<file path="src/rtl/apb_i2c_req_arbiter.sv">
// Round-robin arbiter sharing the I2C controller's APB slave port between NREQ requesters.
// Enforces the register access map and bounds every ACCESS phase with a pready timeout.
module apb_i2c_req_arbiter #(
  parameter int NREQ    = 2,
  parameter int ADDR_W  = 8,
  parameter int DATA_W  = 8,
  parameter int TIMEOUT = 16
) (
  input  logic                     pclk,
  input  logic                     preset,
  input  logic [NREQ-1:0]          req_valid,
  input  logic [NREQ-1:0]          req_write,
  input  logic [NREQ*ADDR_W-1:0]   req_addr,
  input  logic [NREQ*DATA_W-1:0]   req_wdata,
  output logic [NREQ-1:0]          req_ready,
  output logic [NREQ-1:0]          rsp_valid,
  output logic [DATA_W-1:0]        rsp_rdata,
  output logic                     rsp_err,
  output logic                     psel,
  output logic                     penable,
  output logic                     pwrite,
  output logic [ADDR_W-1:0]        paddr,
  output logic [DATA_W-1:0]        pwdata,
  input  logic [DATA_W-1:0]        prdata,
  input  logic                     pready
);

  localparam int PW = (NREQ > 1) ? $clog2(NREQ) : 1;
  localparam int CW = $clog2(TIMEOUT + 1);

  typedef enum logic [1:0] {
    S_IDLE,
    S_SETUP,
    S_ACCESS,
    S_RESP
  } state_t;

  state_t              state_q, state_d;
  logic [PW-1:0]       ptr_q, ptr_d;
  logic [PW-1:0]       gnt_q, gnt_d;
  logic                write_q, write_d;
  logic [ADDR_W-1:0]   addr_q, addr_d;
  logic [DATA_W-1:0]   wdata_q, wdata_d;
  logic [DATA_W-1:0]   rdata_q, rdata_d;
  logic                err_q, err_d;
  logic [CW-1:0]       cnt_q, cnt_d;

  logic [ADDR_W-1:0]   addr_a  [NREQ];
  logic [DATA_W-1:0]   wdata_a [NREQ];
  logic                found;
  logic [PW-1:0]       sel;
  logic [PW-1:0]       cand;
  logic                sel_legal;

  always_comb begin
    for (int i = 0; i < NREQ; i++) begin
      addr_a[i]  = req_addr[i*ADDR_W +: ADDR_W];
      wdata_a[i] = req_wdata[i*DATA_W +: DATA_W];
    end
  end

  // Round-robin search: first pending requester strictly after the last grant.
  always_comb begin
    found = 1'b0;
    sel   = '0;
    cand  = '0;
    for (int k = 1; k <= NREQ; k++) begin
      cand = PW'((int'(ptr_q) + k) % NREQ);
      if (!found && req_valid[cand]) begin
        found = 1'b1;
        sel   = cand;
      end
    end
  end

  always_comb begin
    if (req_write[sel])
      sel_legal = (addr_a[sel] == ADDR_W'(2)) || (addr_a[sel] == ADDR_W'(4)) ||
                  (addr_a[sel] == ADDR_W'(6));
    else
      sel_legal = (addr_a[sel] == ADDR_W'(3)) || (addr_a[sel] == ADDR_W'(5));
  end

  // NOTE: sequential state uses non-blocking assignments so every flop samples
  // the pre-edge value of its neighbours regardless of statement order.
  always_ff @(posedge pclk or posedge preset) begin
    if (preset) begin
      state_q <= S_IDLE;
      ptr_q   <= PW'(NREQ - 1);
      gnt_q   <= '0;
      write_q <= 1'b0;
      addr_q  <= '0;
      wdata_q <= '0;
      rdata_q <= '0;
      err_q   <= 1'b0;
      cnt_q   <= '0;
    end else begin
      state_q <= state_d;
      ptr_q   <= ptr_d;
      gnt_q   <= gnt_d;
      write_q <= write_d;
      addr_q  <= addr_d;
      wdata_q <= wdata_d;
      rdata_q <= rdata_d;
      err_q   <= err_d;
      cnt_q   <= cnt_d;
    end
  end

  // NOTE: every signal driven here gets a default first, so no path can leave
  // one unassigned and infer a latch.
  always_comb begin
    state_d   = state_q;
    ptr_d     = ptr_q;
    gnt_d     = gnt_q;
    write_d   = write_q;
    addr_d    = addr_q;
    wdata_d   = wdata_q;
    rdata_d   = rdata_q;
    err_d     = err_q;
    cnt_d     = cnt_q;
    req_ready = '0;
    rsp_valid = '0;
    rsp_rdata = '0;
    rsp_err   = 1'b0;
    psel      = 1'b0;
    penable   = 1'b0;

    unique case (state_q)
      S_IDLE: begin
        if (found) begin
          req_ready[sel] = !preset;
          gnt_d          = sel;
          ptr_d          = sel;
          write_d        = req_write[sel];
          addr_d         = addr_a[sel];
          wdata_d        = req_write[sel] ? wdata_a[sel] : '0;
          rdata_d        = '0;
          cnt_d          = '0;
          err_d          = !sel_legal;
          state_d        = sel_legal ? S_SETUP : S_RESP;
        end
      end
      S_SETUP: begin
        psel    = 1'b1;
        state_d = S_ACCESS;
      end
      S_ACCESS: begin
        psel    = 1'b1;
        penable = 1'b1;
        if (pready) begin
          if (!write_q) rdata_d = prdata;
          err_d   = 1'b0;
          state_d = S_RESP;
        end else begin
          cnt_d = cnt_q + 1'b1;
          // Abort on the TIMEOUT-th unanswered ACCESS cycle.
          if (cnt_q == CW'(TIMEOUT - 1)) begin
            err_d   = 1'b1;
            rdata_d = '0;
            state_d = S_RESP;
          end
        end
      end
      S_RESP: begin
        rsp_valid[gnt_q] = 1'b1;
        rsp_rdata        = rdata_q;
        rsp_err          = err_q;
        cnt_d            = '0;
        state_d          = S_IDLE;
      end
      default: state_d = S_IDLE;
    endcase
  end

  assign pwrite = psel ? write_q : 1'b0;
  assign paddr  = psel ? addr_q  : '0;
  assign pwdata = psel ? wdata_q : '0;

endmodule

</file>
<file path="config.mk">
export PLATFORM = asap7
export DESIGN_NAME = apb_i2c_req_arbiter
export DESIGN_NICKNAME = d
export VERILOG_FILES = /design/src/rtl/apb_i2c_req_arbiter.sv
export SDC_FILE = /design/constraint.sdc
export NUM_CORES = 1
export LEC_CHECK = 0
export ABC_AREA = 0
export BUFFER_PORTS_ARGS = -buffer_cell BUFx2_ASAP7_75t_R
export CORE_AREA = 2 2 12.4 12.6
export CORNER = TC
export CTS_CLUSTER_SIZE = 10
export DETAILED_ROUTE_END_ITERATION = 8
export DIE_AREA = 0 0 14.4 14.6
export PLACE_DENSITY_LB_ADDON = 0.2
export SLEW_MARGIN = 20
export SYNTH_ARGS = -nofsm -noshare
export SYNTH_HDL_FRONTEND = slang
export SYNTH_SLANG_ARGS = --single-unit
</file>
<file path="constraint.sdc">
# times in ps, capacitances in fF
create_clock -name pclk -period 300 [get_ports pclk]
set_input_delay 45 -clock pclk [delete_from_list [all_inputs] [get_ports pclk]]
set_output_delay 45 -clock pclk [all_outputs]
set_load 0.5 [all_outputs]
</file>
---- Word level (Yosys, flattened, before mapping) ----
Cells that the tools add are included.
W data, S select, Z words.
word-level totals
  register bits ........................... 35
  bits of input ports ..................... 47
  output and inout bits ................... 32
  logic and storage cells ................. 101
cells by class
  add/subtract/negate cells ............... 3
  $lt $le $gt $ge ......................... 7
  equality and inequality tests ........... 13
  muxes and demuxes ....................... 49
  bitwise gates (word level) .............. 2
  reductions and logical operators ........ 18
operators by type and width
  operator               number
  $mux W8                14
  $eq A8 B3 Y1 const B   3
  $mux W1                20
  $eq A8 B2 Y1 const B   2
  $pmux W8 S2            1
  $pmux W5 S3            1
  $mux W2                7
  $mux W5                2
  $lt A1 B2 Y1 const B   4
  $pmux W2 S4            1
  $ne A3 B3 Y1 const B   2
  $reduce_and A3 Y1      2
  $add A5 B1 Y5 const B  1
  $eq A5 B4 Y1 const B   1
  $eq A2 B2 Y1 const B   2
  $ne A2 B2 Y1 const B   2
  $reduce_and A2 Y1      2
  $reduce_and A4 Y1      1
  $logic_and A1 B1 Y1    3
  $logic_not A1 Y1       3
  $logic_or A1 B1 Y1     3
  $reduce_bool A3 Y1     1
  $add A1 B1 Y1 const B  2
  $and A2 B2 Y2          1
  other kinds (9)        11

---- Logic depth before layout (Yosys ltp) ----
Gate-level depths: netlist of run 1.
  word-level depth ........................ 18
  depth in mapped cells ................... 7
  depth with buffers taken out ............ 6

---- Worst setup path after synthesis of run 1 ----
Ideal clock, no wire load.
  path type ............................... register -> register
  start ................................... register state_q[0]
  end ..................................... register cnt_q[3]
  setup time .............................. 21.0 ps
  arrival ................................. 237.1 ps
  data required time ...................... 279.0 ps
  slack ................................... 41.8 ps
  cell stages (with the launch flop) ...... 6
  period minus slack after synthesis ...... 258.2 ps
  path through ............................ DFFASRHQNx1 > NAND2x2 > OA21x2 > OR4x1 > XOR2x2 > AND3x1
on the way
  longest elaborated chain between the ends .. 3
ends and longest elaborated chain
  item                                                                        RTL line  source
  start: declaration                                                          38        state_t state_q, state_d;
  start signal: assignment                                                    98        state_q <= state_d;
  $eq A2 B2 Y1 / $logic_not A2 Y1 (equally long branches)                     129       unique case (state_q)
  $ne A2 B2 Y1 (no source line) / $reduce_bool A3 Y1 (equally long branches)  n/a
  $reduce_and A3 Y1 (no source line)                                          n/a
  end signal: assignment                                                      106       cnt_q <= cnt_d;
  end: declaration                                                            46        logic [CW-1:0] cnt_q, cnt_d;
Several ways; a longest one is shown, not always the timed one.
A chain may end at the register's enable or synchronous reset.

---- Final worst setup path of run 1 ----
  start ................................... register state_q[0]
  end ..................................... output paddr[1]
on the way
  longest elaborated chain between the ends .. 4
ends and longest elaborated chain
  item                                                 RTL line  source
  $eq A2 B2 Y1 / $eq A2 B1 Y1 (equally long branches)  129
  $reduce_or A2 Y1 (no source line) (*)                n/a
  $mux W1 (*)                                          129
  $mux W8 (*)                                          177       assign paddr = psel ? addr_q : '0;
  end: declaration                                     22        output logic [ADDR_W-1:0] paddr,
Mark *: on every way between the ends. The rest lies on a longest branch, timed or not.

==> reports/results.ini, run 1 <==
[sta]
drv_slew = 0
min_period_ps = 296
setup_viol = 0
skew_ps = 4.15
fin_crit_sh_pct = 98.7
finalHoldViolCount = 0
slew_headroom_pct = 73.2
worstMarginPinSlew_ps = 85.9
rsz0062_at_grt = yes
clock.fmax_mhz = 3380

[floorplanning]
start_util_pct = 29.9
io_pins = 79
core_area_sq_um = 106
num_rows = 38
fp.dieH_microns = 14.6
die_x_microns = 14.4
die-area_sq_um = 210

[pwr]
power.leakage_nw = 31.9
fin_total_pwr_uw = 774
p_per_area_mw_per_mm2 = 18000
ir_drop_mv = 4.87

[logic_synthesis]
ys_top_cells_by_count = DFFASRHQNx1, INVx1, AND2x2
synth-simple-area-share_pct = 28.3
synth_area_leader_cell = DFFASRHQNx1
synth.top_cell.area_share_pct = 42.0
synth.cell_area_sq_um = 31.6
synth_flop_cell = DFFASRHQNx1
syn_inst = 247
synth-warning-count = 1
synthAdderAreaFrac_pct = 0
synth-seq-cells = 35
synth-xor-area-share_pct = 0.507
synth-seq-area-share_pct = 42.0
synth_comb_area_leader = simple AND/OR/NAND/NOR gates
synth_most_common_cell = DFFASRHQNx1
async_reset_ff_share_pct = 100
synth_cell_type_count = 27
synth_area_leaders = DFFASRHQNx1, AND2x2, AO21x1
synth-compound-area-share_pct = 20.9
syn_avg_cell_area_sq_um = 0.128

[setup_path]
critPathArrivalTime_ps = 251
crit_type = reg2out
cp-start-kind = flop
path_max_fanout = 7
path_cells = NAND2x2 -> BUFx3 -> AND3x1 -> BUFx2
slowest_delay_ps = 84
cp_slowest_cell = DFFASRHQNx1
cp.required_ps = 255
endpoint_kind = output port

[drt]
routed_via_density = 5.71
drtAntennaViolNets = 0
wl_microns = 817
first_pass_iters = 4
wl_per_cell_microns = 1.81
drcViolationCount = 0
initialDrtViolationCount = 53
num_vias = 2583

[status]
status = finished, final reports clean

[layout]
nets = 422
ff_latch_area_sq_um = 13.3
nFillCells = 609
multi_input_area_sq_um = 15.8
antenna_cells = 0
area_growth_syn_to_layout_pct = 35.7
drive_above_1_share_pct = 48.7
final_area_sq_um = 42.9

[global_route]
grt_max_degree = 24
overflow = 0
grt_pass1_vias = 2417
grt_util_all_layers_pct = 4.66
grt_pass1_wl_mm = 1.27

[place]
hpwl_microns = 670
place_area_sq_um = 40.8
finalWeightedCongestion = 0.536
io_buffers = 78

[clocking]
path_clk_slew_ps = 35
cts_tree = built
htreeDepth = 2
clk_latency_ps = 52
cts_root_buf = BUFx2
max-clock-path-buffers = 2
cts_sinks = 35
cts_made_buffers = 5

[job]
maxCapViolCount = 0

[hold_path]
hold_class = in2reg

[where the power goes]
group          internal (mW)  total [mW]  switching (mW)
combinational          0.229       0.419           0.191
clock                 0.0434      0.0905          0.0472
sequential             0.220       0.264          0.0443
total                  0.492       0.774           0.282
[area by class of cell]
type / count / area share [%]
clock buffers: 7 / 1.73
clock inverters: 1 / 0.170
inverters: 36 / 3.74
multi-input cells: 163 / 36.9
flip-flops and latches: 35 / 30.9
well taps: 76 / 5.16
tie cells: 35 / 3.57
repair buffers: 99 / 17.8
[cells by family (layout without fill, tap and decap cells)]
kind of cell / count (synthesis) / count (layout)
compound gates: 62 / 62
xor+xnor: 1 / 1
buf+inv: 48 / 143
flops: 35 / 35
other cells: 1 / 35
simple gates: 100 / 100
[stage by stage]
stage	std cells	setup WS (ps)	hold slack [ps]	TNS, ps	util, %
after global placement	432	35.7	67.1	0	38.6
after detailed placement	432	31.4	66.3	0	38.6
after CTS	444	0.364	2.22	0	39.8
after floorplan	281	41.8	51.4	0	-
final	452	3.92	4.75	0	40.6
after global routing	452	-5.64	0.333	-31.1	40.6
[layer usage]
metal | routed length (microns) | share of wire [%] | global-route usage (%)
M4 | 108 | 13 | 3.22
M2 | 325 | 40 | 9.95
M5 | 31 | 3.8 | 1.29
M7 | 0 | 0 | 0
M3 | 352 | 43 | 8.46
M6 | 0 | 0 | 0
[what timing repair did]
action	4_1_cts	5_1_grt
hold buffers	0	5
pin swaps	1	2
resized for setup	3	8
hold endpoints to repair	0	5
setup endpoints to repair	28	28
setup buffers	4	3
[worst max-delay path, delay by kind of cell, from the launching register on]
family	cells	cell delay, ps
buffers and inverters	2	50
AND/OR/NAND/NOR	2	64
flip-flops	1	84
[path summary, 6_finish.rpt]
kind                                             start                      to  slack [ps]  depth (start not counted)
worst max-delay path            state_q[0]$_DFFE_PP0P_                paddr[1]           4                          4
worst min-delay path                         prdata[5]  rdata_q[5]$_DFFE_PP0P_           5                          2
worst max register to register  state_q[1]$_DFFE_PP0P_    cnt_q[3]$_DFFE_PP0P_          19                          6
worst min register to register       gnt_q$_DFFE_PP0P_       gnt_q$_DFFE_PP0P_          65                          1
max in group asynchronous                       preset       ptr_q$_DFFE_PP1P_         236                          3
min in group asynchronous                       preset  state_q[1]$_DFFE_PP0P_          25                          3
[flip-flops by register name (all words and copies together), names as in the netlist]
register,count
addr_q,8
cnt_q,5
err_q,1
gnt_q,1
ptr_q,1
rdata_q,8
state_q,2
wdata_q,8
write_q,1
[cells in the final DEF, fill, tap and decap left out, types with 2 or more instances in the layout]
cell         count
BUFx2           83
DFFASRHQNx1     35
TIEHIx1         35
INVx1           34
AND2x2          30
AO21x1          23
NOR2x1          19
BUFx3           19
AND3x1          18
OA21x2          15
OA211x2          9
OR3x1            9
NAND2x1          8
AO22x2           8
OR2x2            6
OAI21x1          3
OR4x1            3
INVx2            2
OR5x1            2
AND4x1           2
BUFx6f           2
Power figures use the tool's default switching activity.
==> run 2: changes to the inputs <==
Settings changed: CELL_PAD_IN_SITES_DETAIL_PLACEMENT set to 1, CELL_PAD_IN_SITES_GLOBAL_PLACEMENT set to 2, GPL_ROUTABILITY_DRIVEN set to 0.
==> run 2 against run 1 <==
  * Clock skew increased by 0.34 ps
  * Combinational power about the same
  * Critical path depth is the same
==> reports/results.ini, run 2 (synthesis results as in run 1) <==
[setup_path]
path_cells = NAND2x2 -> BUFx3 -> AND3x1 -> BUFx2  ; unchanged
cp.required_ps = 255  ; about the same
slowest_delay_ps = 84  ; about the same
crit_type = reg2out  ; unchanged
cp-start-kind = flop  ; unchanged
cp_slowest_cell = DFFASRHQNx1  ; unchanged
critical_path.top_delay_family = flip-flops  ; unchanged
worst-path-buf-inv = 2  ; unchanged
critPathArrivalTime_ps = 248  ; was 251 ps
endpoint_kind = output port  ; unchanged
path_max_fanout = 6  ; was 7

[global_route]
overflow = 0  ; unchanged
grt_pass1_vias = 2465  ; was 2,417
grt_util_all_layers_pct = 4.89  ; was 4.66%
grt_max_degree = 26  ; was 24
grt_pass1_wl_mm = 1.32  ; was 1.27 mm

[sta]
slew_headroom_pct = 71.3  ; was 73.2%
clock.fmax_mhz = 3420  ; was 3380 MHz
rsz0062_at_grt = yes  ; unchanged
finalHoldViolCount = 0  ; unchanged
drv_slew = 0  ; unchanged
fin_ws_ps = 7.19  ; was 3.92 ps
whs_ps = 1.12  ; was 4.75 ps
worstMarginPinSlew_ps = 91.9  ; was 85.9 ps
setup_viol = 0  ; unchanged
skew_ps = 4.49  ; was 4.15 ps
min_period_ps = 293  ; was 296 ps
fin_crit_sh_pct = 97.6  ; was 98.7%
setup-tns-final_ps = 0  ; unchanged

[drt]
wl_microns = 875  ; was 817 microns
drtAntennaViolNets = 0  ; unchanged
first_pass_iters = 4  ; unchanged
initialDrtViolationCount = 60  ; was 53
wl_per_cell_microns = 1.94  ; was 1.81 microns
routed_via_density = 5.79  ; was 5.71
num_vias = 2616  ; was 2,583
drcViolationCount = 0  ; unchanged

[pwr]
p_per_area_mw_per_mm2 = 18000  ; about the same
seq_power_share_pct = 34.4  ; was 34.1%
swShare_pct = 36.9  ; was 36.4%
pwr-share-comb_pct = 54.1  ; was 54.2%
p_switching_uw = 284  ; was 282 uW
power.leakage_nw = 31.7  ; was 31.9 nW
p_int_uw = 486  ; was 492 uW
ir_drop_mv = 4.58  ; was 4.87 mV
clkPwrFrac_pct = 11.5  ; was 11.7%

[status]
status = finished, final reports clean  ; unchanged

[layout]
nets = 422  ; unchanged
antenna_cells = 0  ; unchanged
layout_commonest_cell = BUFx2  ; unchanged
layout_common_cells = BUFx2, DFFASRHQNx1, TIEHIx1  ; unchanged
drive_above_1_share_pct = 48.7  ; unchanged
largest_registers = addr_q x8, rdata_q x8, wdata_q x8  ; unchanged
area_growth_syn_to_layout_pct = 35.6  ; was 35.7%

[clocking]
cts_sinks = 35  ; unchanged
max-clock-path-buffers = 2  ; unchanged
clk_latency_ps = 53  ; was 52 ps
cts_root_buf = BUFx2  ; unchanged
path_clk_slew_ps = 34  ; was 35 ps
htreeDepth = 2  ; unchanged
cts_made_buffers = 5  ; unchanged
cts_tree = built  ; unchanged

[place]
io_buffers = 78  ; unchanged
hpwl_microns = 706  ; was 670 microns
dpl_worst_slack_ps = 31.0  ; was 31.4 ps

[floorplanning]
start_util_pct = 29.9  ; unchanged
die_x_microns = 14.4  ; unchanged
die-area_sq_um = 210  ; unchanged
fp.dieH_microns = 14.6  ; unchanged
core_area_sq_um = 106  ; unchanged
io_pins = 79  ; unchanged
num_rows = 38  ; unchanged

[hold_path]
hold_class = in2async  ; was in2reg

[job]
maxCapViolCount = 0  ; unchanged

[run 2: cell count changes in the layout (fill, tap and decap cells not counted)]
cell     change
BUFx12f      +1
BUFx6f       -2
BUFx8        +1
BUFx3        -7
INVx3        -1
BUFx10       -1
BUFx4f       +1
BUFx2        +7
INVx4        +1
[run 2: layout make-up]
class | instances | area [sq um]
inverters | 36 | 1.60
flip-flops and latches | 35 | 13.3
well taps | 76 | 2.22
clock buffers | 7 | 0.714
clock inverters | 1 | 0.0875
tie cells | 35 | 1.53
repair buffers | 99 | 7.63
fillers | 744 | 62.9
multi-input cells | 163 | 15.8
[run 2: through the flow]
step / utilization, % / std cells / total power, mW / area, sq um
after global placement: 38.5 / 431 / 0.667 / 40.8
after detailed placement: 38.5 / 431 / 0.669 / 40.8
after floorplan: - / 281 / 0.555 / 33.1
after CTS: 39.6 / 441 / 0.765 / 41.9
final: 40.5 / 452 / 0.770 / 42.9
after global routing: 40.5 / 452 / 0.810 / 42.9
[run 2: per-layer routing]
layer,wire length (microns),global-route usage (%),vias to the layer above
M6,0,0,0
M1,-,-,1038
M7,0,0,-
M5,55,2.07,0
M3,354,8.26,130
M4,90,3.02,46
M2,373,10.9,1402
[run 2: path summary, 6_finish.rpt]
path | end | startpoint | slack [ps] | cells past startpoint
max reg2reg | cnt_q[3]$_DFFE_PP0P_ | state_q[1]$_DFFE_PP0P_ | 15 | 6
min in group pclk | rdata_q[6]$_DFFE_PP0P_ | prdata[6] | 6 | 2
min reg2reg | gnt_q$_DFFE_PP0P_ | gnt_q$_DFFE_PP0P_ | 63 | 1
min | addr_q[6]$_DFFE_PP0P_ | preset | 1 | 2
max in group asynchronous | cnt_q[4]$_DFFE_PP0P_ | preset | 213 | 3
max | paddr[0] | state_q[1]$_DFFE_PP0P_ | 7 | 4
[run 2: what timing repair did]
action                                  CTS  global route
gates resized for setup                   2             2
pin swaps                                 0             2
hold buffers                              0             7
endpoints found under the hold margin     0             7
endpoints found under the setup margin   28            20
setup buffers                             2             4
[run 2: power by group through the flow]
stage          registers [mW]  logic [mW]  clock network [mW]
2_1_floorplan           0.264       0.291                   0
3_3_place_gp            0.272       0.395                   0
3_5_place_dp            0.273       0.396                   0
4_1_cts                 0.265       0.410              0.0900
5_1_grt                 0.269       0.447              0.0945
6_report                0.265       0.417              0.0885
==> run 3: changes to the inputs <==
Settings changed: CELL_PAD_IN_SITES_DETAIL_PLACEMENT 1 to not set, CELL_PAD_IN_SITES_GLOBAL_PLACEMENT 2 to not set, CTS_CLUSTER_SIZE 10 to 30, RECOVER_POWER set to 100.
==> run 3 against run 2 <==
  * Sequential share of layout area is 0.063 points higher
  * Global-route usage is 0.23 points lower
  * Cell area is 0.20% lower
  * Critical path depth stayed put
  * Combinational power hardly changed
  * Register-to-register slack worse by 4 ps
  * Critical path type unchanged
  * Critical endpoint is now paddr[1]
  * Largest cell class unchanged
  * Largest power group unchanged
==> reports/results.ini, run 3 (synthesis results as in run 1) <==
[status]
status = finished, final reports clean  ; unchanged

[setup_path]
path_max_fanout = 7  ; was 6
reg2regPathDepth = 7  ; was 6
critPathCapture = paddr[1]  ; was paddr[0]
cp.required_ps = 255  ; about the same
critical_path.top_delay_family = flip-flops  ; unchanged
crit_type = reg2out  ; unchanged
timing.rr.end = rdata_q[0]$_DFFE_PP0P_  ; was cnt_q[3]$_DFFE_PP0P_
path_cells = NAND2x2 -> BUFx3 -> AND3x1 -> BUFx2  ; unchanged
worst-path-buf-inv = 2  ; unchanged
crit_start = state_q[0]$_DFFE_PP0P_  ; was state_q[1]$_DFFE_PP0P_
rrSetupSlack_ps = 12  ; was 15 ps
endpoint_kind = output port  ; unchanged
critPathArrivalTime_ps = 251  ; was 248 ps
r2r-start = state_q[1]$_DFFE_PP0P_  ; unchanged
slowest_delay_ps = 84  ; about the same
cp-start-kind = flop  ; unchanged
critical_path_cell_count = 4  ; unchanged
cp_slowest_cell = DFFASRHQNx1  ; unchanged

[layout]
nets = 422  ; unchanged
layout_commonest_cell = BUFx2  ; unchanged
layout_common_cells = BUFx2, INVx1, DFFASRHQNx1, TIEHIx1, AND2x2  ; was BUFx2, DFFASRHQNx1, TIEHIx1
nFillCells = 615  ; was 744
largest_registers = addr_q x8, rdata_q x8, wdata_q x8  ; unchanged
ff_latch_area_sq_um = 13.3  ; unchanged
area_growth_syn_to_layout_pct = 35.4  ; was 35.6%
multi_input_area_sq_um = 15.8  ; about the same
antenna_cells = 0  ; unchanged
drive_above_1_share_pct = 48.1  ; was 48.7%

[drt]
wl_microns = 816  ; was 875 microns
num_vias = 2575  ; was 2,616
drcViolationCount = 0  ; unchanged
drtAntennaViolNets = 0  ; unchanged
wl_m4_microns = 105  ; was 90 microns
m3_wirelength_microns = 352  ; was 354 microns
routed_via_density = 5.70  ; was 5.79
first_pass_iters = 4  ; unchanged
initialDrtViolationCount = 61  ; was 60
wl_per_cell_microns = 1.81  ; was 1.94 microns
wirelength_m2_microns = 326  ; was 373 microns

[floorplanning]
die_x_microns = 14.4  ; unchanged
start_util_pct = 29.9  ; unchanged
die-area_sq_um = 210  ; unchanged
num_rows = 38  ; unchanged
io_pins = 79  ; unchanged
core_area_sq_um = 106  ; unchanged
fp.dieH_microns = 14.6  ; unchanged

[sta]
fin_crit_sh_pct = 98.7  ; was 97.6%
slew_headroom_pct = 68.4  ; was 71.3%
finalHoldViolCount = 0  ; unchanged
clock.fmax_mhz = 3380  ; was 3420 MHz
skew_ps = 4.06  ; was 4.49 ps
drv_slew = 0  ; unchanged
setup_viol = 0  ; unchanged
fin_ws_ps = 3.97  ; was 7.19 ps
worstMarginPinSlew_ps = 101  ; was 91.9 ps
rsz0062_at_grt = yes  ; unchanged
min_period_ps = 296  ; was 293 ps

[pwr]
pwr-share-comb_pct = 54.0  ; was 54.1%
seq_power_share_pct = 34.3  ; was 34.4%
clkPwrFrac_pct = 11.8  ; was 11.5%
p_switching_uw = 281  ; was 284 uW
power.leakage_nw = 31.6  ; was 31.7 nW
p_int_uw = 489  ; was 486 uW
swShare_pct = 36.5  ; was 36.9%
fin_total_pwr_uw = 770  ; about the same
p_per_area_mw_per_mm2 = 18000  ; about the same
ir_drop_mv = 4.84  ; was 4.58 mV

[global_route]
overflow = 0  ; unchanged
grt_util_all_layers_pct = 4.66  ; was 4.89%
grt_max_degree = 24  ; was 26
grt_pass1_vias = 2417  ; was 2,465
grt_pass1_wl_mm = 1.27  ; was 1.32 mm

[place]
io_buffers = 78  ; unchanged
hpwl_microns = 670  ; was 706 microns
dpl_worst_slack_ps = 31.4  ; was 31.0 ps

[clocking]
cts_tree = built  ; unchanged
cts_made_buffers = 5  ; unchanged
path_clk_slew_ps = 35  ; was 34 ps
cts_sinks = 35  ; unchanged
max-clock-path-buffers = 2  ; unchanged
clk_latency_ps = 52  ; was 53 ps
htreeDepth = 2  ; unchanged
cts_root_buf = BUFx2  ; unchanged

[job]
maxCapViolCount = 0  ; unchanged

[hold_path]
hold_class = in2reg  ; was in2async
hold_path_depth = 2

run 3: final cells by class:
type                       instances  share of cell area [%]
multi-input combinational        163                    37.0
sequential                        35                    31.0
timing repair buffer              99                    17.6
tap                               76                    5.18
inverter                          36                    3.71
tie                               35                    3.58
clock buffer                       7                    1.74
clock inverter                     1                   0.170
run 3: worst min-delay path by stage:
stage / startpoint / end / slack [ps]
final: prdata[5] / rdata_q[5]$_DFFE_PP0P_ / 5
after global routing: prdata[5] / rdata_q[5]$_DFFE_PP0P_ / 0.3
after CTS: prdata[1] / rdata_q[1]$_DFFE_PP0P_ / 2
after detailed placement: ptr_q$_DFFE_PP1P_ / ptr_q$_DFFE_PP1P_ / 66
after global placement: ptr_q$_DFFE_PP1P_ / ptr_q$_DFFE_PP1P_ / 67
after floorplan: prdata[0] / rdata_q[0]$_DFFE_PP0P_ / 51
run 3: worst reg2reg max path, delay by kind of cell (launching register included):
kind                   cells  stage delay [ps]
AOI/OAI and AO/OA          3              103
buffers and inverters      3               73
DFF                        1               80
and+or+nand+nor            1               17
run 3: stage by stage:
| step | setup TNS (ps) | instances | utilization [%] | hold slack (ps) | cell area [sq um] |
|---|---|---|---|---|---|
| 6_report | 0 | 452 | 40.5 | 4.77 | 42.8 |
| 5_1_grt | -37.1 | 452 | 40.5 | 0.333 | 42.8 |
| 4_1_cts | 0 | 444 | 39.8 | 2.22 | 42.1 |
| 3_5_place_dp | 0 | 432 | 38.6 | 66.3 | 40.8 |
| 3_3_place_gp | 0 | 432 | 38.6 | 67.1 | 40.8 |
| 2_1_floorplan | 0 | 281 | - | 51.4 | 33.1 |
run 3: repair_timing:
item / in CTS / in global routing
setup buffers: 4 / 3
pin swaps: 1 / 2
hold buffers: 0 / 5
gates resized for setup: 3 / 8
hold endpoints to repair: 0 / 5
endpoints found under the setup margin: 28 / 28
run 3: power by group through the flow:
stage	combinational, mW	sequential [mW]	clock, mW
floorplan	0.291	0.264	0
global placement	0.394	0.271	0
global route	0.444	0.268	0.0963
CTS	0.412	0.265	0.0922
detailed placement	0.395	0.271	0
finish	0.416	0.264	0.0906
run 3: per-layer routing:
metal  share of wire [%]  track usage (%)
M7                     0                0
M6                     0                0
M5                   3.8             1.29
M4                    13             3.22
M3                    43             8.46
M2                    40             9.95
